--- config.mk ---
export PLATFORM = asap7
export DESIGN_NAME = fproc_meas_flat
export DESIGN_NICKNAME = d
export VERILOG_FILES = /design/src/rtl/fproc_meas_if.sv /design/src/rtl/fproc_meas.sv /design/src/flat_wrapper.sv
export SDC_FILE = /design/constraint.sdc
export NUM_CORES = 1
export LEC_CHECK = 0
export ABC_AREA = 1
export BUFFER_PORTS_ARGS = -buffer_cell BUFx2_ASAP7_75t_R
export CAP_MARGIN = 25
export CORE_MARGIN = 1.5
export CORE_UTILIZATION = 58
export CORNER = BC
export CTS_CLUSTER_DIAMETER = 8
export CTS_CLUSTER_SIZE = 10
export DETAILED_ROUTE_END_ITERATION = 8
export HOLD_SLACK_MARGIN = 3.0
export PLACE_DENSITY = 0.95
export SLEW_MARGIN = 20
export SYNTH_ARGS = -nofsm -noshare
export SYNTH_HDL_FRONTEND = slang
export SYNTH_SLANG_ARGS = --single-unit
--- constraint.sdc ---
# times in ps, capacitances in fF
create_clock -name clk -period 240 [get_ports clk]
set_input_delay 48 -clock clk [delete_from_list [all_inputs] [get_ports clk]]
set_output_delay 48 -clock clk [all_outputs]
set_load 1 [all_outputs]
--- src/rtl/fproc_meas_if.sv ---
// Bus bundle for fproc_meas: processor fproc request/response port plus the measurement
// result stream. The master drives requests and results; the slave is fproc_meas.
interface fproc_meas_if #(
    parameter int unsigned DATA_WIDTH = 32,
    parameter int unsigned ID_WIDTH   = 8
);
    logic [ID_WIDTH-1:0]   fproc_id;
    logic                  fproc_en;
    logic                  fproc_ready;
    logic [DATA_WIDTH-1:0] fproc_data;
    logic                  busy;
    logic                  meas_valid;
    logic [ID_WIDTH-1:0]   meas_core;
    logic                  meas_bit;

    modport master (
        output fproc_id, fproc_en, meas_valid, meas_core, meas_bit,
        input  fproc_ready, fproc_data, busy
    );

    modport slave (
        input  fproc_id, fproc_en, meas_valid, meas_core, meas_bit,
        output fproc_ready, fproc_data, busy
    );
endinterface

--- src/rtl/fproc_meas.sv ---
// Holds the latest measurement bit per source and answers fproc read requests, waiting for a
// fresh result when none is unread. Optional wait timeout under `FPROC_MEAS_TIMEOUT_EN`.
module fproc_meas #(
    parameter int unsigned DATA_WIDTH = 32,
    parameter int unsigned ID_WIDTH   = 8,
    parameter int unsigned N_CORES    = 8,
    parameter int unsigned TIMEOUT    = 1024
) (
    input logic         clk,
    input logic         reset,
    fproc_meas_if.slave bus
);
    localparam int unsigned IdxW = $clog2(N_CORES);
    localparam logic [ID_WIDTH:0] NCores = (ID_WIDTH + 1)'(N_CORES);

    if (N_CORES < 2 || N_CORES > (1 << ID_WIDTH) || TIMEOUT == 0) begin : g_param_check
        $error("fproc_meas: parameter out of range");
    end

    typedef enum logic [1:0] {StIdle, StWait, StResp} state_e;

    state_e                state_q, state_d;
    logic [ID_WIDTH-1:0]   id_q, id_d;
    logic [DATA_WIDTH-1:0] resp_q, resp_d;
    logic [N_CORES-1:0]    bits_q, bits_d;
    logic [N_CORES-1:0]    flags_q, flags_d;

    logic            meas_in_range, req_in_range, same_cycle_hit;
    logic [IdxW-1:0] meas_idx, req_idx, wait_idx;

    assign meas_in_range  = {1'b0, bus.meas_core} < NCores;
    assign req_in_range   = {1'b0, bus.fproc_id} < NCores;
    assign meas_idx       = bus.meas_core[IdxW-1:0];
    assign req_idx        = bus.fproc_id[IdxW-1:0];
    assign wait_idx       = id_q[IdxW-1:0];
    assign same_cycle_hit = bus.meas_valid && (bus.meas_core == bus.fproc_id);

`ifdef FPROC_MEAS_TIMEOUT_EN
    localparam int unsigned CntW = $clog2(TIMEOUT + 1);
    localparam logic [CntW-1:0] CntLast = CntW'(TIMEOUT - 1);

    logic [CntW-1:0] cnt_q, cnt_d;

    // Counter only runs in WAIT, so it is zero on every entry into WAIT.
    always_comb begin
        cnt_d = '0;
        if (state_q == StWait) begin
            cnt_d = cnt_q + 1'b1;
        end
    end

    always_ff @(posedge clk or posedge reset) begin
        if (reset) begin
            cnt_q <= '0;
        end else begin
            cnt_q <= cnt_d;
        end
    end
`endif

    always_ff @(posedge clk or posedge reset) begin
        if (reset) begin
            state_q <= StIdle;
            id_q    <= '0;
            resp_q  <= '0;
            bits_q  <= '0;
            flags_q <= '0;
        end else begin
            state_q <= state_d;
            id_q    <= id_d;
            resp_q  <= resp_d;
            bits_q  <= bits_d;
            flags_q <= flags_d;
        end
    end

    always_comb begin
        state_d = state_q;
        id_d    = id_q;
        resp_d  = resp_q;
        bits_d  = bits_q;
        flags_d = flags_q;

        // Store first; a read of the same source below then consumes it.
        if (bus.meas_valid && meas_in_range) begin
            bits_d[meas_idx]  = bus.meas_bit;
            flags_d[meas_idx] = 1'b1;
        end

        unique case (state_q)
            StIdle: begin
                if (bus.fproc_en) begin
                    id_d = bus.fproc_id;
                    if (!req_in_range) begin
                        state_d = StResp;
                        resp_d  = '0;
                    end else if (same_cycle_hit) begin
                        state_d          = StResp;
                        resp_d           = {{(DATA_WIDTH - 1){1'b0}}, bus.meas_bit};
                        flags_d[req_idx] = 1'b0;
                    end else if (flags_q[req_idx]) begin
                        state_d          = StResp;
                        resp_d           = {{(DATA_WIDTH - 1){1'b0}}, bits_q[req_idx]};
                        flags_d[req_idx] = 1'b0;
                    end else begin
                        state_d = StWait;
                    end
                end
            end
            StWait: begin
                if (bus.meas_valid && (bus.meas_core == id_q)) begin
                    state_d           = StResp;
                    resp_d            = {{(DATA_WIDTH - 1){1'b0}}, bus.meas_bit};
                    flags_d[wait_idx] = 1'b0;
                end
`ifdef FPROC_MEAS_TIMEOUT_EN
                else if (cnt_q == CntLast) begin
                    state_d = StResp;
                    resp_d  = '1;
                end
`endif
            end
            StResp: begin
                state_d = StIdle;
            end
            default: begin
                state_d = StIdle;
            end
        endcase
    end

    always_comb begin
        bus.fproc_ready = (state_q == StResp);
        bus.fproc_data  = (state_q == StResp) ? resp_q : '0;
        bus.busy        = (state_q != StIdle);
    end

endmodule

--- src/flat_wrapper.sv ---
// flat-port wrapper written by rule: the top's interface ports become plain ports
module fproc_meas_flat 
#(
    parameter int unsigned DATA_WIDTH = 32,
    parameter int unsigned ID_WIDTH   = 8,
    parameter int unsigned N_CORES    = 8,
    parameter int unsigned TIMEOUT    = 1024
)
  (clk, reset, bus_fproc_id, bus_fproc_en, bus_meas_valid, bus_meas_core, bus_meas_bit, bus_fproc_ready, bus_fproc_data, bus_busy);
  fproc_meas_if #(.DATA_WIDTH(DATA_WIDTH), .ID_WIDTH(ID_WIDTH)) bus_i ();
  input logic clk;
  input logic reset;
  input wire logic [$bits(bus_i.fproc_id)-1:0] bus_fproc_id;
  input wire logic [$bits(bus_i.fproc_en)-1:0] bus_fproc_en;
  input wire logic [$bits(bus_i.meas_valid)-1:0] bus_meas_valid;
  input wire logic [$bits(bus_i.meas_core)-1:0] bus_meas_core;
  input wire logic [$bits(bus_i.meas_bit)-1:0] bus_meas_bit;
  output wire logic [$bits(bus_i.fproc_ready)-1:0] bus_fproc_ready;
  output wire logic [$bits(bus_i.fproc_data)-1:0] bus_fproc_data;
  output wire logic [$bits(bus_i.busy)-1:0] bus_busy;
  assign bus_i.fproc_id = bus_fproc_id;
  assign bus_i.fproc_en = bus_fproc_en;
  assign bus_i.meas_valid = bus_meas_valid;
  assign bus_i.meas_core = bus_meas_core;
  assign bus_i.meas_bit = bus_meas_bit;
  assign bus_fproc_ready = bus_i.fproc_ready;
  assign bus_fproc_data = bus_i.fproc_data;
  assign bus_busy = bus_i.busy;
  fproc_meas #(.DATA_WIDTH(DATA_WIDTH), .ID_WIDTH(ID_WIDTH), .N_CORES(N_CORES), .TIMEOUT(TIMEOUT)) u_core (.clk(clk), .reset(reset), .bus(bus_i));
endmodule
--- asap7_excerpts/config.mk ---
# From asap7/config.mk (excerpt)
# A value set with ?= is a default, which the design's own settings replace.
export DONT_USE_CELLS          = *x1p*_ASAP7* *xp*_ASAP7*
export DONT_USE_CELLS          += SDF* ICG*
export MIN_ROUTING_LAYER       ?= M2
export MIN_CLK_ROUTING_LAYER   ?= M4
export MAX_ROUTING_LAYER       ?= M7
--- asap7_excerpts/tech.lef ---
# From asap7/lef/asap7_tech_1x_201209.lef (excerpt)
LAYER M2
  TYPE ROUTING ;
  DIRECTION HORIZONTAL ;
  WIDTH 0.018 ;
  PITCH 0.045 0.036 ;
END M2
LAYER M3
  TYPE ROUTING ;
  DIRECTION VERTICAL ;
  PITCH 0.036 ;
  WIDTH 0.018 ;
END M3
LAYER M4
  TYPE ROUTING ;
  DIRECTION HORIZONTAL ;
  PITCH 0.048 ;
  WIDTH 0.024 ;
END M4
LAYER M5
  TYPE ROUTING ;
  DIRECTION VERTICAL ;
  PITCH 0.048 ;
  WIDTH 0.024 ;
END M5
LAYER M6
  TYPE ROUTING ;
  DIRECTION HORIZONTAL ;
  PITCH 0.064 ;
  WIDTH 0.032 ;
END M6
LAYER M7
  TYPE ROUTING ;
  DIRECTION VERTICAL ;
  PITCH 0.064 ;
  WIDTH 0.032 ;
  TYPE ROUTING ;
  DIRECTION VERTICAL ;
END M7
# From asap7/lef/asap7sc7p5t_28_R_1x_220121a.lef (excerpt)
SITE asap7sc7p5t
  CLASS CORE ;
  SIZE 0.054 BY 0.270 ;
END asap7sc7p5t
--- asap7_excerpts/setRC.tcl ---
# From asap7/setRC.tcl (excerpt)
# Resistance in kohm and capacitance in fF, per um of wire. Final timing uses extracted values instead.
set_layer_rc -layer M2 -resistance 4.62311E-02 -capacitance 1.84542E-01
set_layer_rc -layer M3 -resistance 3.63251E-02 -capacitance 1.53955E-01
set_layer_rc -layer M4 -resistance 2.03083E-02 -capacitance 1.89434E-01
set_layer_rc -layer M5 -resistance 1.93005E-02 -capacitance 1.71593E-01
set_layer_rc -layer M6 -resistance 1.18619E-02 -capacitance 1.76146E-01
set_layer_rc -layer M7 -resistance 1.25311E-02 -capacitance 1.47030E-01
set_wire_rc -signal -resistance 3.23151E-02 -capacitance 1.73323E-01
set_wire_rc -clock -resistance 5.13971E-02 -capacitance 1.44549E-01
--- asap7_excerpts/cells.lib ---
/* Excerpt of the cell library that the flow read, with its values unchanged. Cells: for some kinds
   of gate, the type with the most instances after synthesis of run 1. Some cells of the worst setup
   path after layout of run 1 are included. Delay tables are given for some arcs of that path.
   Further tables are examples, with their first few index points only. All files have the units and
   conditions of the first. Other cells, attributes and tables are omitted. */
/* asap7/lib/NLDM/asap7sc7p5t_INVBUF_RVT_FF_nldm_220122.lib.gz */
library (asap7sc7p5t_INVBUF_RVT_FF_nldm_211120) {
  delay_model : table_lookup;
  capacitive_load_unit (1,ff);
  leakage_power_unit : "1pW";
  time_unit : "1ps";
  voltage_unit : "1V";
  nom_temperature : 0;
  nom_voltage : 0.77;
  operating_conditions (PVT_0P77V_0C) {
    process : 1;
    temperature : 0;
    voltage : 0.77;
  }
  lu_table_template (delay_template_7x7_x1) {
    variable_1 : input_net_transition;
    variable_2 : total_output_net_capacitance;
  }
  cell (BUFx2_ASAP7_75t_R) {
    area : 0.0729;
    leakage_power () {
      value : 86.9786;
    }
    pin (Y) {
      direction : output;
      function : "A";
      max_capacitance : 92.16;
      timing () {
        related_pin : "A";
        timing_sense : positive_unate;
        timing_type : combinational;
        cell_rise (delay_template_7x7_x1) {
          index_1 ("5, 10, 20, 40, 80, 160, 320");
          index_2 ("1.44, 2.88, 5.76, 11.52, 23.04, 46.08, 92.16");
          values ( \
            "12.833, 15.1458, 19.2469, 27.0069, 42.2618, 72.6543, 133.354", \
            "14.375, 16.6819, 20.7855, 28.5441, 43.7948, 74.1835, 134.892", \
            "17.1077, 19.4002, 23.4934, 31.2509, 46.5124, 76.8973, 137.61", \
            "20.8177, 23.184, 27.2907, 35.1222, 50.3904, 80.7705, 141.482", \
            "25.6039, 28.1015, 32.3042, 40.0777, 55.4388, 85.8452, 146.558", \
            "31.6728, 34.398, 38.8072, 46.5747, 61.8341, 92.0182, 152.527", \
            "38.4882, 41.6179, 46.4592, 54.3858, 69.8277, 100.137, 160.306" \
          );
        }
      }
    }
    pin (A) {
      direction : input;
      capacitance : 0.577042;
    }
  }
}
/* asap7/lib/NLDM/asap7sc7p5t_SIMPLE_RVT_FF_nldm_211120.lib.gz */
library (asap7sc7p5t_SIMPLE_RVT_FF_nldm_250407) {
  lu_table_template (delay_template_7x7) {
    variable_1 : input_net_transition;
    variable_2 : total_output_net_capacitance;
  }
  power_lut_template (power_template_7x7) {
    variable_1 : input_transition_time;
    variable_2 : total_output_net_capacitance;
  }
  cell (AND2x2_ASAP7_75t_R) {
    area : 0.08748;
    pin (Y) {
      direction : output;
      function : "(A * B)";
      max_capacitance : 92.16;
      timing () {
        related_pin : "A";
        timing_sense : positive_unate;
        timing_type : combinational;
        cell_fall (delay_template_7x7) {
          index_1 ("5, 10, 20, 40, 80, 160, 320");
          index_2 ("1.44, 2.88, 5.76, 11.52, 23.04, 46.08, 92.16");
          values ( \
            "14.7889, 17.0451, 20.8803, 27.86, 41.3652, 68.1907, 121.715", \
            "16.4898, 18.7461, 22.5859, 29.5735, 43.0813, 69.8785, 123.438", \
            "19.8157, 22.0731, 25.917, 32.9184, 46.4411, 73.2667, 126.787", \
            "25.0816, 27.4386, 31.3662, 38.4146, 51.9648, 78.7589, 132.277", \
            "32.54, 35.0937, 39.1746, 46.3279, 59.9448, 86.7175, 140.217", \
            "43.3031, 46.1448, 50.5439, 57.8752, 71.442, 98.2539, 151.8", \
            "59.4116, 62.6412, 67.507, 75.2738, 89.032, 115.719, 169.205" \
          );
        }
      }
    }
    pin (A) {
      direction : input;
      capacitance : 0.565527;
    }
    pin (B) {
      direction : input;
      capacitance : 0.577011;
    }
  }
  cell (NAND2x1_ASAP7_75t_R) {
    area : 0.08748;
    cell_leakage_power : 73.0228;
    leakage_power () {
      value : 73.0228;
    }
    pin (Y) {
      direction : output;
      function : "(!A) + (!B)";
      max_capacitance : 46.08;
    }
    pin (A) {
      direction : input;
      capacitance : 1.07898;
    }
    pin (B) {
      direction : input;
      capacitance : 1.08055;
    }
  }
  cell (NOR2x1_ASAP7_75t_R) {
    area : 0.08748;
    cell_leakage_power : 45.8729;
    leakage_power () {
      value : 45.8729;
    }
    pin (Y) {
      direction : output;
      function : "(!A * !B)";
      max_capacitance : 46.08;
      internal_power () {
        related_pin : "B";
        rise_power (power_template_7x7) {
          index_1 ("5, 10, 20");
          index_2 ("0.72, 1.44, 2.88");
          values ( \
            "0.582777, 0.596245, 0.607077", \
            "0.567803, 0.578972, 0.593691", \
            "0.565157, 0.570824, 0.580211" \
          );
        }
      }
    }
    pin (A) {
      direction : input;
      capacitance : 1.08944;
    }
    pin (B) {
      direction : input;
      capacitance : 1.10419;
    }
  }
}
/* asap7/lib/NLDM/asap7sc7p5t_SEQ_RVT_FF_nldm_220123.lib */
library (asap7sc7p5t_SEQ_RVT_FF_nldm_220123) {
  lu_table_template (delay_template_7x7) {
    variable_1 : input_net_transition;
    variable_2 : total_output_net_capacitance;
  }
  cell (DFFASRHQNx1_ASAP7_75t_R) {
    area : 0.37908;
    pin (QN) {
      direction : output;
      function : "IQN";
      max_capacitance : 46.08;
      timing () {
        related_pin : "CLK";
        timing_sense : non_unate;
        timing_type : rising_edge;
        cell_fall (delay_template_7x7) {
          index_1 ("5, 10, 20, 40, 80, 160, 320");
          index_2 ("0.72, 1.44, 2.88, 5.76, 11.52, 23.04, 46.08");
          values ( \
            "36.5224, 40.4407, 46.7566, 56.3899, 71.9257, 99.6584, 153.253", \
            "38.0546, 41.9779, 48.2945, 57.9249, 73.4601, 101.169, 154.744", \
            "40.8568, 44.7739, 51.0991, 60.73, 76.2625, 103.966, 157.508", \
            "45.0069, 48.9207, 55.2367, 64.8754, 80.4174, 108.155, 161.747", \
            "50.5199, 54.4289, 60.7485, 70.3828, 85.9414, 113.695, 167.257", \
            "57.7569, 61.6462, 67.9493, 77.5765, 93.1119, 120.851, 174.49", \
            "66.8251, 70.6945, 76.9778, 86.5942, 102.135, 129.85, 183.41" \
          );
        }
      }
    }
    pin (CLK) {
      direction : input;
      capacitance : 0.503152;
    }
    pin (D) {
      direction : input;
      capacitance : 0.623429;
    }
    pin (RESETN) {
      direction : input;
      capacitance : 0.802909;
    }
    pin (SETN) {
      direction : input;
      capacitance : 1.16446;
    }
    ff (IQN,IQNN) {
      clear : "!SETN";
      clocked_on : "CLK";
      next_state : "!D";
      preset : "!RESETN";
    }
  }
}
Word-level counts from Yosys, hierarchy flattened
Index checks and enable logic that the tools add are counted.
W data, S select, Z words.
{ "word_totals": {"reg_bits": 58, "in_bits": 21, "output_inout_bits": 34, "word_cells": 68} }
{ "op_classes": {"n_lt_le_gt_ge": 8, "eq_ne": 7, "mux": 31, "bitwise": 5, "reduce_logical": 12} }
{ "ops": {"columns": ["op", "count"], "rows": [
  ["$mux W32", 6],
  ["$pmux W32 S2", 1],
  ["$mux W8", 6],
  ["$and A8 B8 Y8", 2],
  ["$eq A8 B8 Y1", 2],
  ["$lt A8 B4 Y1 const B", 2],
  ["$not A8 Y8", 2],
  ["$pmux W8 S2", 1],
  ["$lt A3 B4 Y1 const B", 3],
  ["$mux W2", 5],
  ["$demux W1 S3", 3],
  ["$ge A3 B1 Y1 const B", 3],
  ["$bwmux W8", 1],
  ["$or A8 B8 Y8", 1],
  ["$bmux W1 S3", 2],
  ["$logic_and A1 B1 Y1", 6],
  ["$mux W1", 5],
  ["$ne A4 B4 Y1 const B", 1],
  ["$pmux W2 S2", 1],
  ["$reduce_and A2 Y1", 2],
  ["$reduce_and A4 Y1", 1],
  ["$reduce_bool A2 Y1", 2],
  ["$eq A2 B1 Y1 const B", 1],
  ["$eq A2 B2 Y1 const B", 1],
  ["3 further kinds", 3]
]} }

Depth between registers and ports, before layout
Gate-level depths: netlist of run 1.
{ "depth": {"ltp_word": 12, "ltp_mapped": 11, "depth_no_buf": 10} }

Worst setup path before layout of run 1
No wires, ideal clock.
{ "synth_timing": {"kind": "input -> register", "from": "input bus_meas_core[2]", "to": "register u_core.flags_q[0]", "setup_ps": 14.8, "t_arrival_ps": 169.8, "t_required_ps": 225.2, "setup_slack_ps": 55.4, "stages": 8, "path_buffers": 1, "path_cell_list": "BUFx3 > XNOR2x2 > NAND2x1 > NOR2x1 > NAND3x1 > NAND2x2 > AND4x1 > NOR2x1"} }
{ "synth_via": {"elab_chain_cells": 12, "word_cells_on_any_way": 21, "classes_between": "order compare (3); eq/ne (2); mux (9); bitwise (3); reduce/logical (4)"} }
{ "synth_lines": {"columns": ["element", "line", "text"], "rows": [
  ["from (decl)", "flat_wrapper.sv:16", "input wire logic [$bits(bus_i.meas_core)-1:0] bus_meas_core;"],
  ["$lt A3 B4 Y1 (implied by the code) or $ge A3 B1 Y1 (tied branches)", "fproc_meas.sv:87", "flags_d[meas_idx] = 1'b1;"],
  ["$logic_and A1 B1 Y1 (implied by the code)", "fproc_meas.sv:87", null],
  ["$mux W1 (implied by the code)", "fproc_meas.sv:87", null],
  ["$demux W1 S3", "fproc_meas.sv:87", null],
  ["$or A8 B8 Y8 (no source line)", null, null],
  ["$mux W8", "fproc_meas.sv:85", "if (bus.meas_valid && meas_in_range) begin"],
  ["$and A8 B8 Y8 (no source line)", null, null],
  ["$mux W8", "fproc_meas.sv:101", "end else if (flags_q[req_idx]) begin"],
  ["$mux W8", "fproc_meas.sv:97", "end else if (same_cycle_hit) begin"],
  ["$mux W8", "fproc_meas.sv:94", "if (!req_in_range) begin"],
  ["$mux W8", "fproc_meas.sv:92", "if (bus.fproc_en) begin"],
  ["$pmux W8 S2 *", "fproc_meas.sv:90", "unique case (state_q)"],
  ["via u_core.flags_d[0]", "fproc_meas.sv:26", "logic [N_CORES-1:0] flags_q, flags_d;"],
  ["to (signal assigned)", "fproc_meas.sv:73", "flags_q <= flags_d;"],
  ["to (decl)", "fproc_meas.sv:26", null]
]} }
Mark *: on every way through the listed nets, which the timed path passes. The rest lies on a longest branch.
A chain may end at the register's enable or synchronous reset.

Final worst setup path of run 1
{ "layout_timing": {"from": "register u_core.state_q[0]", "to": "output bus_busy"} }
{ "layout_via": {"elab_chain_cells": 1} }
{ "layout_lines": {"columns": ["element", "line", "text"], "rows": [
  ["from (decl)", "fproc_meas.sv:22", "state_e state_q, state_d;"],
  ["from (signal assigned)", "fproc_meas.sv:63", "state_q <= StIdle;"],
  ["from (signal assigned)", "fproc_meas.sv:69", "state_q <= state_d;"],
  ["$reduce_bool A2 Y1", "fproc_meas.sv:135", "bus.busy = (state_q != StIdle);"],
  ["to (decl)", "flat_wrapper.sv:20", "output wire logic [$bits(bus_i.busy)-1:0] bus_busy;"]
]} }
Every way passes these cells.

The excerpt's cells in the synthesized netlist of run 1
{ "synth_cell_usage": {"columns": ["cell", "count", "area_um2"], "rows": [
  ["NOR2x1", 63, 5.511],
  ["BUFx2", 35, 2.552],
  ["NAND2x1", 32, 2.799],
  ["DFFASRHQNx1", 27, 10.235],
  ["AND2x2", 4, 0.350],
  ["types not in the excerpt (25)", 145, 15.105],
  ["all cells", 306, 36.552]
]} }

Cell delays on the worst setup path of the routed design of run 1
With extracted wires. A load is pins plus wire; the timer also models wire resistance, so a delay can differ from the table's value at that load.
{ "layout_launch": {"kind": "register -> output", "launch_clk_at_ps": 38.4} }
{ "layout_arcs": {"columns": ["cell", "arc", "edge_in_out", "wire_delay_in_ps", "input_transition_ps", "output_load_fF", "arc_delay_ps", "out_arrival_ps"], "rows": [
  ["DFFASRHQNx1", "CLK->QN", "rise->fall", 0.0, 34.8, 5.48, 62.4, 100.8],
  ["AND2x2", "A->Y", "fall->fall", 0.3, 40.8, 6.61, 32.0, 133.2],
  ["INVx1", "A->Y", "fall->rise", 1.2, 21.8, 5.95, 24.6, 159.0],
  ["BUFx2", "A->Y", "rise->rise", 0.5, 39.9, 1.21, 20.4, 179.8]
]} }
{ "layout_path_end": {"t_arrival_ps": 180.0, "t_required_ps": 192.0, "setup_slack_ps": 12.0} }

==> results of run 1 <==
==> per-stage QoR <==
| stage | power (mW) | worst slack, ps | cell area [um^2] |
|---|---|---|---|
| floorplan | 0.333 | 55.4 | 39.0 |
| global placement | 0.336 | 31.9 | 38.9 |
| detailed placement | 0.338 | 29.4 | 38.9 |
| CTS | 0.412 | 13.1 | 39.2 |
| global route | 0.425 | 8.23 | 39.2 |
| finish | 0.412 | 12.0 | 39.2 |
==> layout by cell type, fill, tap and decap left out, drive strengths merged <==
| cell | n |
|---|---|
| NOR2 | 66 |
| INV | 35 |
| NAND2 | 34 |
| TIELO | 31 |
| BUF | 29 |
| DFFASRHQN | 27 |
| TIEHI | 27 |
| AO21 | 18 |
| XNOR2 | 12 |
| OR4 | 10 |
| XOR2 | 9 |
| OAI21 | 8 |
| AND4 | 8 |
| AOI21 | 7 |
| AO22 | 7 |
| AND3 | 6 |
| NAND3 | 6 |
| AND2 | 4 |
| NOR3 | 3 |
| OR2 | 1 |
==> worst paths after layout <==
check	startpoint	to	slack (ps)	cells past startpoint
min	bus_fproc_id[3]	u_core.id_q[3]$_DFFE_PP0P_	22	2
max	u_core.state_q[0]$_DFFE_PP0P_	bus_busy	12	3
min reg2reg	u_core.resp_q[0]$_DFFE_PP0P_	u_core.resp_q[0]$_DFFE_PP0P_	51	3
min in group asynchronous	reset	u_core.id_q[4]$_DFFE_PP0P_	43	2
max reg2reg	u_core.id_q[1]$_DFFE_PP0P_	u_core.flags_q[3]$_DFF_PP0_	34	7
max in group asynchronous	reset	u_core.flags_q[4]$_DFF_PP0_	166	2
==> state kept, by name, summed over array words and instances (netlist names) <==
signal / flops
u_core.bits_q: 8
u_core.state_q: 2
u_core.id_q: 8
u_core.resp_q: 1
u_core.flags_q: 8
==> layer usage <==
metal  routed length, um  vias to the layer above
M7                     0                        -
M5                    32                        0
M6                     0                        0
M1                     -                      955
M2                   243                     1315
M4                    72                       28
M3                   318                      165
==> power by group <==
part           internal [mW]  switching [mW]  total, mW  leakage, nW
Sequential             0.159          0.0183      0.177         3.25
Combinational         0.0698          0.0892      0.159         16.5
Clock                 0.0203          0.0555     0.0758        0.196
==> final cells by class <==
| class | count | area (um^2) | share of cell area |
|---|---|---|---|
| Tie cell | 58 | 2.54 | 0.0647 |
| Timing Repair Buffer | 26 | 1.94 | 0.0495 |
| Multi-Input combinational cell | 199 | 20.9 | 0.534 |
| Tap cell | 56 | 1.63 | 0.0417 |
| Inverter | 34 | 1.60 | 0.0409 |
| Clock inverter | 1 | 0.0875 | 0.00223 |
| Clock buffer | 3 | 0.219 | 0.00558 |
| Sequential cell | 27 | 10.2 | 0.261 |
==> worst reg2reg max path, stage by stage (launching register included) <==
cell         delay (ps)
DFFASRHQNx1          67
XNOR2x1              25
NOR2x1               16
AND3x1               18
NAND2x2              22
NOR2x1               15
AO22x1               22
NOR2x1                8
==> kinds of logic (layout without fill, tap and decap cells) <==
| group | after synthesis | after routing | synth area share |
|---|---|---|---|
| flip-flops | 27 | 27 | 0.280 |
| AND/OR/NAND/NOR | 138 | 138 | 0.363 |
| XOR/XNOR | 21 | 21 | 0.0933 |
| AO/OA/AOI/OAI | 40 | 40 | 0.116 |
| other | 2 | 58 | 0.00239 |
| buffers and inverters | 78 | 64 | 0.145 |
==> metrics.json, run 1 <==
{
  "hold_removal_path_class": "input port to register",
  "maxCapViolations": 0,
  "max-vdd-ir-drop_uv": 3160,
  "global_routing_usage_summed_across_all_routing_layers": 0.0675,
  "criticalPathCategory": "register to primary output",
  "drt-wirelength-per-cell_um": 1.65,
  "detailedRoute.firstPassIterationCount": 3,
  "critical_path.startpoint_type": "register",
  "post_cts_hold_buffer_count": 0,
  "pin_count": 55,
  "gr-usage-m3": 0.132,
  "cp_max_fo": 9,
  "crit_path_cell_trace": "AND2x2 -> INVx1 -> BUFx2",
  "cp_data_required_time_ps": 192,
  "min_period_over_period": 0.950,
  "final_cell_count_no_fill": 404,
  "worst_case_clock_buffer_depth": 2,
  "antenna_cells": 0,
  "layout.nets": 370,
  "grt_start_max_net_pins": 28,
  "globalRoute.totalOverflow": 0,
  "hpwlAfterDp_um": 565,
  "numCtsBuffers": 3,
  "clock_pin_slew_of_the_registers_on_the_worst_case_setup_and_hold_paths_ps": 35,
  "count_of_endpoints_failing_hold_in_the_final_timing_report": 0,
  "worst_pin_slew_ps": 171,
  "skew_ps": 5.13,
  "ctsRootBufferMaster": "BUFx2",
  "post_synth_instance_area_um2": 36.6,
  "row_count": 28,
  "critical-path-top-delay-family": "flip-flops",
  "number_of_drc_markers_after_the_initial_detailed_route_iteration": 9,
  "synth.most_common_cell": "NOR2x1",
  "hold_ws_ps": 22.0,
  "totalWireLength_um": 666,
  "synthesis.area_per_instance_um2": 0.119,
  "fmax_ghz": 4.39,
  "status": "completed",
  "syn_to_final_growth_pct": 7.22,
  "layout-drive-gt1-share": 0.178,
  "yosys.area.top_type": "DFFASRHQNx1",
  "htree_levels": 1,
  "cellPowerDensity_nw_per_um2": 10500,
  "detail-route-antenna-nets": 0,
  "finalSetupTns_ps": 0,
  "cpMaxStageDelayCell": "DFFASRHQNx1",
  "place.port_buffers": 23,
  "clk-insertion-delay-late_ps": 41,
  "grt_pass1_vias": 2270,
  "share_of_async_settable_or_async_resettable_flops_after_synthesis": 1.00,
  "yosys_most_used_dff": "DFFASRHQNx1",
  "worstSetupEndpointType": "primary output",
  "globalRoutem4Util": 0.0155,
  "routabilityCongestion": 0.569,
  "start_util": 0.613,
  "remaining_drc_errors": 0,
  "synth_area_leaders": "DFFASRHQNx1 28%, NOR2x1 15%, NAND2x1 7.7%, BUFx2 7.0%, XNOR2x2 4.4%",
  "final_core_utilization": 0.658,
  "slew_headroom": 0.465,
  "synth_largest_type_area_fraction": 0.280,
  "unrepaired_setup_endpoints_after_global_routing": "false",
  "synth_cells": 306,
  "post_synth_most_frequent_cells": "63 x NOR2x1, 35 x BUFx2, 32 x NAND2x1",
  "floorplan.die_area_um2": 120,
  "via_per_inst": 6.10,
  "yosysWarningCount": 1,
  "cp_slowest_stage_delay_ps": 62,
  "grt_first_pass_wirelength_mm": 1.08,
  "chipWidth_um": 10.9,
  "synth_sequential_area_ratio": 0.280,
  "die_height_um": 10.9,
  "vias": 2463,
  "worst-endpoint-arrival_ps": 180,
  "postSynthRegisterBits": 27,
  "busiest_layer": "M2",
  "finalCriticalPeriod_ps": 228,
  "global_route.usage.m2": 0.155,
  "cts_num_sinks": 27,
  "fp.coreArea_um2": 59.6,
  "cts_setup_buffers": 0,
  "placedCellCount": 400,
  "final-max-slew-violation-count": 0,
  "fill_cells": 312,
  "cts-resized-gates": 0,
  "synth_cell_types": 30,
  "leakage_nw": 20.0,
  "cts_tree": "built",
  "setup_viol": 0,
  "critPathBufInv": 2
}
No activity file was read; power rests on OpenSTA's default activity.
==> run 2, diff against run 1 <==
CORE_UTILIZATION = 35   (was 58)
GPL_ROUTABILITY_DRIVEN = 0   (was unset)
PLACE_DENSITY = 0.67   (was 0.95)
==> run 2 against run 1 <==
  * Power is 0.45% higher
  * Die area is 46% higher
  * Hold slack worse by 1.1 ps
  * Cell count is 5.0% higher
  * Cell area is 1.8% higher
  * Global-route usage is 1.8 points lower
  * Via count is 0.20% higher
  * Sequential power hardly changed
  * Register-to-register slack better by 3 ps
  * Critical path type unchanged
  * Largest cell class unchanged
==> metrics.json, run 2 (synthesized netlist as in run 1, its figures left out) <==
{
  "grt_start_max_net_pins": 28,
  "worst_slack_ps": 9.46,
  "fmax_ghz": 4.34,
  "grt_pass1_vias": 2372,
  "post_cts_hold_buffer_count": 0,
  "min_period_over_period": 0.961,
  "worst_case_clock_buffer_depth": 2,
  "cp_slowest_stage_delay_ps": 64,
  "final-max-slew-violation-count": 0,
  "hpwlAfterDp_um": 590,
  "clk-insertion-delay-late_ps": 40,
  "htree_levels": 1,
  "unrepaired_setup_endpoints_after_global_routing": "false",
  "vias": 2468,
  "globalRoute.totalOverflow": 0,
  "status": "completed",
  "cpMaxStageDelayCell": "DFFASRHQNx1",
  "count_of_endpoints_failing_hold_in_the_final_timing_report": 0,
  "crit_path_cell_trace": "AND2x2 -> INVx1 -> BUFx2",
  "hold_removal_path_class": "input port to register",
  "cells_on_worst_hold_path": 2,
  "syn_to_final_growth_pct": 9.13,
  "drt-wirelength-per-cell_um": 1.67,
  "die_height_um": 13.2,
  "pin_count": 55,
  "global_routing_usage_summed_across_all_routing_layers": 0.0496,
  "cts-resized-gates": 0,
  "remaining_drc_errors": 0,
  "detailedRoute.firstPassIterationCount": 2,
  "place.port_buffers": 23,
  "cp_max_fo": 9,
  "leakage_nw": 20.1,
  "chipWidth_um": 13.2,
  "row_count": 37,
  "finalCriticalPeriod_ps": 231,
  "layout_top_registers": "u_core.bits_q: 8 flops, u_core.flags_q: 8 flops, u_core.id_q: 8 flops",
  "cp_data_required_time_ps": 192,
  "setup_viol": 0,
  "worstSetupEndpointType": "primary output",
  "layout.cells.most_common_list": "63 x NOR2x1, 32 x NAND2x1, 31 x TIELOx1",
  "finalSetupTns_ps": 0,
  "power.total_uw": 414,
  "most_common_library_cell_in_the_layout_ignoring_fill_and_taps": "NOR2x1",
  "critical_path.startpoint_type": "register",
  "floorplan.die_area_um2": 175,
  "detailedPlace.worstSlack_ps": 23.7,
  "grt_first_pass_wirelength_mm": 1.15,
  "ctsRootBufferMaster": "BUFx2",
  "layout-drive-gt1-share": 0.183,
  "layout.nets": 372,
  "criticalPathCategory": "register to primary output",
  "worst-endpoint-arrival_ps": 183,
  "antenna_cells": 0,
  "number_of_drc_markers_after_the_initial_detailed_route_iteration": 70,
  "start_util": 0.359,
  "detail-route-antenna-nets": 0,
  "skew_ps": 3.96,
  "clock_pin_slew_of_the_registers_on_the_worst_case_setup_and_hold_paths_ps": 36,
  "final_design_area_no_fill_um2": 39.9,
  "numCtsBuffers": 3,
  "placed_instance_area_um2": 39.6,
  "hold_ws_ps": 20.9,
  "cellPowerDensity_nw_per_um2": 10400,
  "max-vdd-ir-drop_uv": 3230,
  "fill_cells": 528,
  "maxCapViolations": 0,
  "reg2reg_depth": 7,
  "cts_tree": "built",
  "via_per_inst": 5.82,
  "cts_setup_buffers": 0,
  "totalWireLength_um": 707,
  "fp.coreArea_um2": 102,
  "worst_pin_slew_ps": 65.8,
  "slew_headroom": 0.795,
  "cts_num_sinks": 27
}
## run 2: changes by cell type in the layout (fill, tap and decap cells not counted)
cell	before	now
BUFx3	3	5
## run 2: report_power, final
part | internal (mW) | leakage (nW) | switching (mW) | total (mW)
clock | 0.0204 | 0.196 | 0.0567 | 0.0771
sequential | 0.159 | 3.25 | 0.0164 | 0.175
combinational | 0.0713 | 16.7 | 0.0904 | 0.162
## run 2: worst paths after layout
path	start	endpoint	slack, ps
min in group asynchronous	reset	u_core.flags_q[6]$_DFF_PP0_	25
worst max-delay path	u_core.state_q[0]$_DFFE_PP0P_	bus_busy	9
worst min register to register	u_core.resp_q[0]$_DFFE_PP0P_	u_core.resp_q[0]$_DFFE_PP0P_	50
max in group asynchronous	reset	u_core.bits_q[3]$_DFFE_PP0P_	195
worst min-delay path	bus_fproc_id[3]	u_core.id_q[3]$_DFFE_PP0P_	21
worst max register to register	u_core.id_q[0]$_DFFE_PP0P_	u_core.flags_q[3]$_DFF_PP0_	38
## run 2: cell type report
| class | instances | area [um^2] | share of cell area |
|---|---|---|---|
| sequential | 27 | 10.2 | 0.257 |
| clock inverter | 1 | 0.0875 | 0.00219 |
| timing repair buffer | 28 | 2.11 | 0.0530 |
| inverter | 34 | 1.60 | 0.0402 |
| tap | 74 | 2.16 | 0.0541 |
| clock buffer | 3 | 0.219 | 0.00548 |
| multi-input combinational | 199 | 20.9 | 0.525 |
| tie | 58 | 2.54 | 0.0636 |
## run 2: layer usage
metal | wire length, um | global-route usage | up-vias
M1 | - | - | 961
M3 | 331 | 0.0948 | 133
M4 | 60 | 0.0161 | 33
M6 | 0 | 0 | 0
M2 | 279 | 0.114 | 1339
M7 | 0 | 0 | -
M5 | 35 | 0.0180 | 2
## run 2: worst max-delay path: cells and delay by family (launching register included)
| family | cells | cell delay, ps |
|---|---|---|
| buffers and inverters | 2 | 46 |
| and+or+nand+nor | 1 | 32 |
| DFF | 1 | 64 |
## run 2: per-stage QoR
step,cells,utilization
after floorplan,362,-
after global placement,420,0.388
after detailed placement,420,0.388
after CTS,424,0.391
after global routing,424,0.391
final,424,0.391
==> run 3, diff against run 2 <==
CORE_UTILIZATION = 50   (was 35)
GPL_TIMING_DRIVEN = 0   (was unset)
PLACE_DENSITY = 0.85   (was 0.67)
==> run 3 against run 2 <==
  * Count of clock-buffer cells in the layout grew 1
  * Hold slack gained 1.4 ps
  * Critical path depth grew 1
  * Sequential share of layout area is 1.6 points lower
  * Clock skew up 1.5 ps
  * Sequential power decreased by 2%
  * Maximum frequency up 3.6%
  * Register-to-register slack better by 11 ps
  * Via count is 1.5% higher
  * Die area shrank 24%
  * Combinational power is 12% higher
  * Core utilization is 20 points higher
  * Largest cell class unchanged
==> metrics.json, run 3 (synthesized netlist as in run 1, its figures left out) <==
{
  "status": "completed",
  "hpwlAfterDp_um": 568,
  "clock_pin_slew_of_the_registers_on_the_worst_case_setup_and_hold_paths_ps": 33,
  "antenna_cells": 0,
  "area_of_the_multi_input_gates_um2": 20.9,
  "row_count": 31,
  "unrepaired_setup_endpoints_after_global_routing": "false",
  "grt_first_pass_wirelength_mm": 1.14,
  "reg2reg_depth": 8,
  "power.share.clock": 0.218,
  "max-vdd-ir-drop_uv": 2890,
  "number_of_drc_markers_after_the_initial_detailed_route_iteration": 30,
  "clk-insertion-delay-late_ps": 40,
  "syn_to_final_growth_pct": 16.3,
  "ctsRootBufferMaster": "BUFx2",
  "area_used_by_sequential_logic_in_the_layout_um2": 10.2,
  "cells_on_worst_hold_path": 2,
  "skew_ps": 5.45,
  "cellPowerDensity_nw_per_um2": 10600,
  "htree_levels": 1,
  "final_design_area_no_fill_um2": 42.5,
  "reg2reg_capture_point": "u_core.flags_q[1]$_DFF_PP0_",
  "numCtsBuffers": 3,
  "worst_case_clock_buffer_depth": 2,
  "post_cts_hold_buffer_count": 0,
  "remaining_drc_errors": 0,
  "detail-route-antenna-nets": 0,
  "cp_data_required_time_ps": 192,
  "globalRoute.totalOverflow": 0,
  "cts-resized-gates": 0,
  "cts_setup_buffers": 0,
  "floorplan.die_area_um2": 133,
  "via_per_inst": 5.63,
  "chipWidth_um": 11.6,
  "grt_pass1_vias": 2455,
  "hold_removal_path_class": "input port to register",
  "leakage_nw": 23.1,
  "worst_pin_slew_ps": 174,
  "sw_frac_of_total": 0.359,
  "power.share.sequential": 0.380,
  "fp.coreArea_um2": 71.4,
  "setup_viol": 0,
  "power.total_uw": 450,
  "fill_cells": 407,
  "most_common_library_cell_in_the_layout_ignoring_fill_and_taps": "NOR2x1",
  "detailedRoute.firstPassIterationCount": 4,
  "min_period_over_period": 0.927,
  "p_int_uw": 288,
  "layout-drive-gt1-share": 0.253,
  "cp_max_fo": 9,
  "hold_path_startpoint": "bus_fproc_id[3]",
  "layout.cells.most_common_list": "63 x NOR2x1, 55 x BUFx2, 32 x NAND2x1",
  "vias": 2504,
  "totalWireLength_um": 664,
  "layout_top_registers": "u_core.bits_q: 8 flops, u_core.flags_q: 8 flops, u_core.id_q: 8 flops",
  "worst-endpoint-arrival_ps": 175,
  "critical_path.startpoint_type": "register",
  "combinationalPowerShare": 0.402,
  "finalSetupTns_ps": 0,
  "start_util": 0.512,
  "criticalPathCategory": "register to primary output",
  "die_height_um": 11.6,
  "cts_tree": "built",
  "crit-reg2reg-launch": "u_core.id_q[0]$_DFFE_PP0P_",
  "worstSetupEndpointType": "primary output",
  "slew_headroom": 0.455,
  "place.port_buffers": 17,
  "hold_endpoint": "u_core.id_q[3]$_DFFE_PP0P_",
  "power_spent_charging_and_discharging_nets_uw": 162,
  "cts_num_sinks": 27,
  "timing.reg2reg.setup_slack_ps": 49,
  "drt-wirelength-per-cell_um": 1.49,
  "finalCriticalPeriod_ps": 223,
  "final-max-slew-violation-count": 0,
  "layout.nets": 405,
  "count_of_endpoints_failing_hold_in_the_final_timing_report": 0,
  "pin_count": 55,
  "global_routing_usage_summed_across_all_routing_layers": 0.0633,
  "placed_instance_area_um2": 42.0,
  "grt_start_max_net_pins": 28,
  "fmax_ghz": 4.49,
  "maxCapViolations": 0
}
[run 3: cell count changes in the layout (fill, tap and decap cells not counted)]
cell     delta
BUFx6f      +3
BUFx2      +29
INVx4       -1
BUFx12      +1
BUFx12f     +1
[run 3: worst max path at each step]
stage / from / endpoint / slack, ps
after floorplan: bus_meas_core[2] / u_core.flags_q[0]$_DFF_PP0_ / 55
after global placement: bus_meas_valid / u_core.flags_q[7]$_DFF_PP0_ / 41
after detailed placement: bus_fproc_id[7] / u_core.flags_q[3]$_DFF_PP0_ / 39
after CTS: u_core.state_q[0]$_DFFE_PP0P_ / bus_busy / 18
after global routing: u_core.state_q[0]$_DFFE_PP0P_ / bus_busy / 9
final: u_core.state_q[0]$_DFFE_PP0P_ / bus_busy / 17
[run 3: area by class of cell]
cell class	instances	area share
Inverter	34	0.0377
Buffer	44	0.0868
Timing Repair Buffer	17	0.0292
Clock buffer	4	0.0106
Tap cell	62	0.0425
Tie cell	58	0.0597
Sequential cell	27	0.241
Multi-Input combinational cell	199	0.493
[run 3: routing by layer]
metal	part of all wire	GRT usage	vias up	wire length (um)
M1	-	-	1026	-
M4	0.090	0.0154	30	60
M6	0	0	0	0
M3	0.48	0.124	129	320
M7	0	0	-	0
M2	0.38	0.147	1319	250
M5	0.048	0.0223	0	32
[run 3: worst max-delay path, stage by stage (launching register included)]
cell and delay (ps):
DFFASRHQNx1 43, BUFx2 21, AND2x2 26, INVx1 25, BUFx2 20
[run 3: stage by stage]
| stage | setup slack [ps] | std cells | utilization | hold WS [ps] |
|---|---|---|---|---|
| 2_1_floorplan | 55.4 | 362 | - | 47.6 |
| 4_1_cts | 17.9 | 445 | 0.595 | 22.1 |
| 5_1_grt | 9.31 | 445 | 0.595 | 20.5 |
| 3_5_place_dp | 38.7 | 441 | 0.589 | 50.2 |
| 6_report | 17.5 | 445 | 0.595 | 22.2 |
| 3_3_place_gp | 41.3 | 441 | 0.589 | 49.3 |
[run 3: power by group through the flow]
stage               Clock [mW]  Sequential [mW]  Combinational, mW
floorplan                    0            0.174              0.159
global placement             0            0.175              0.178
detailed placement           0            0.175              0.180
CTS                     0.0994            0.171              0.180
global route             0.104            0.172              0.190
finish                  0.0979            0.171              0.181
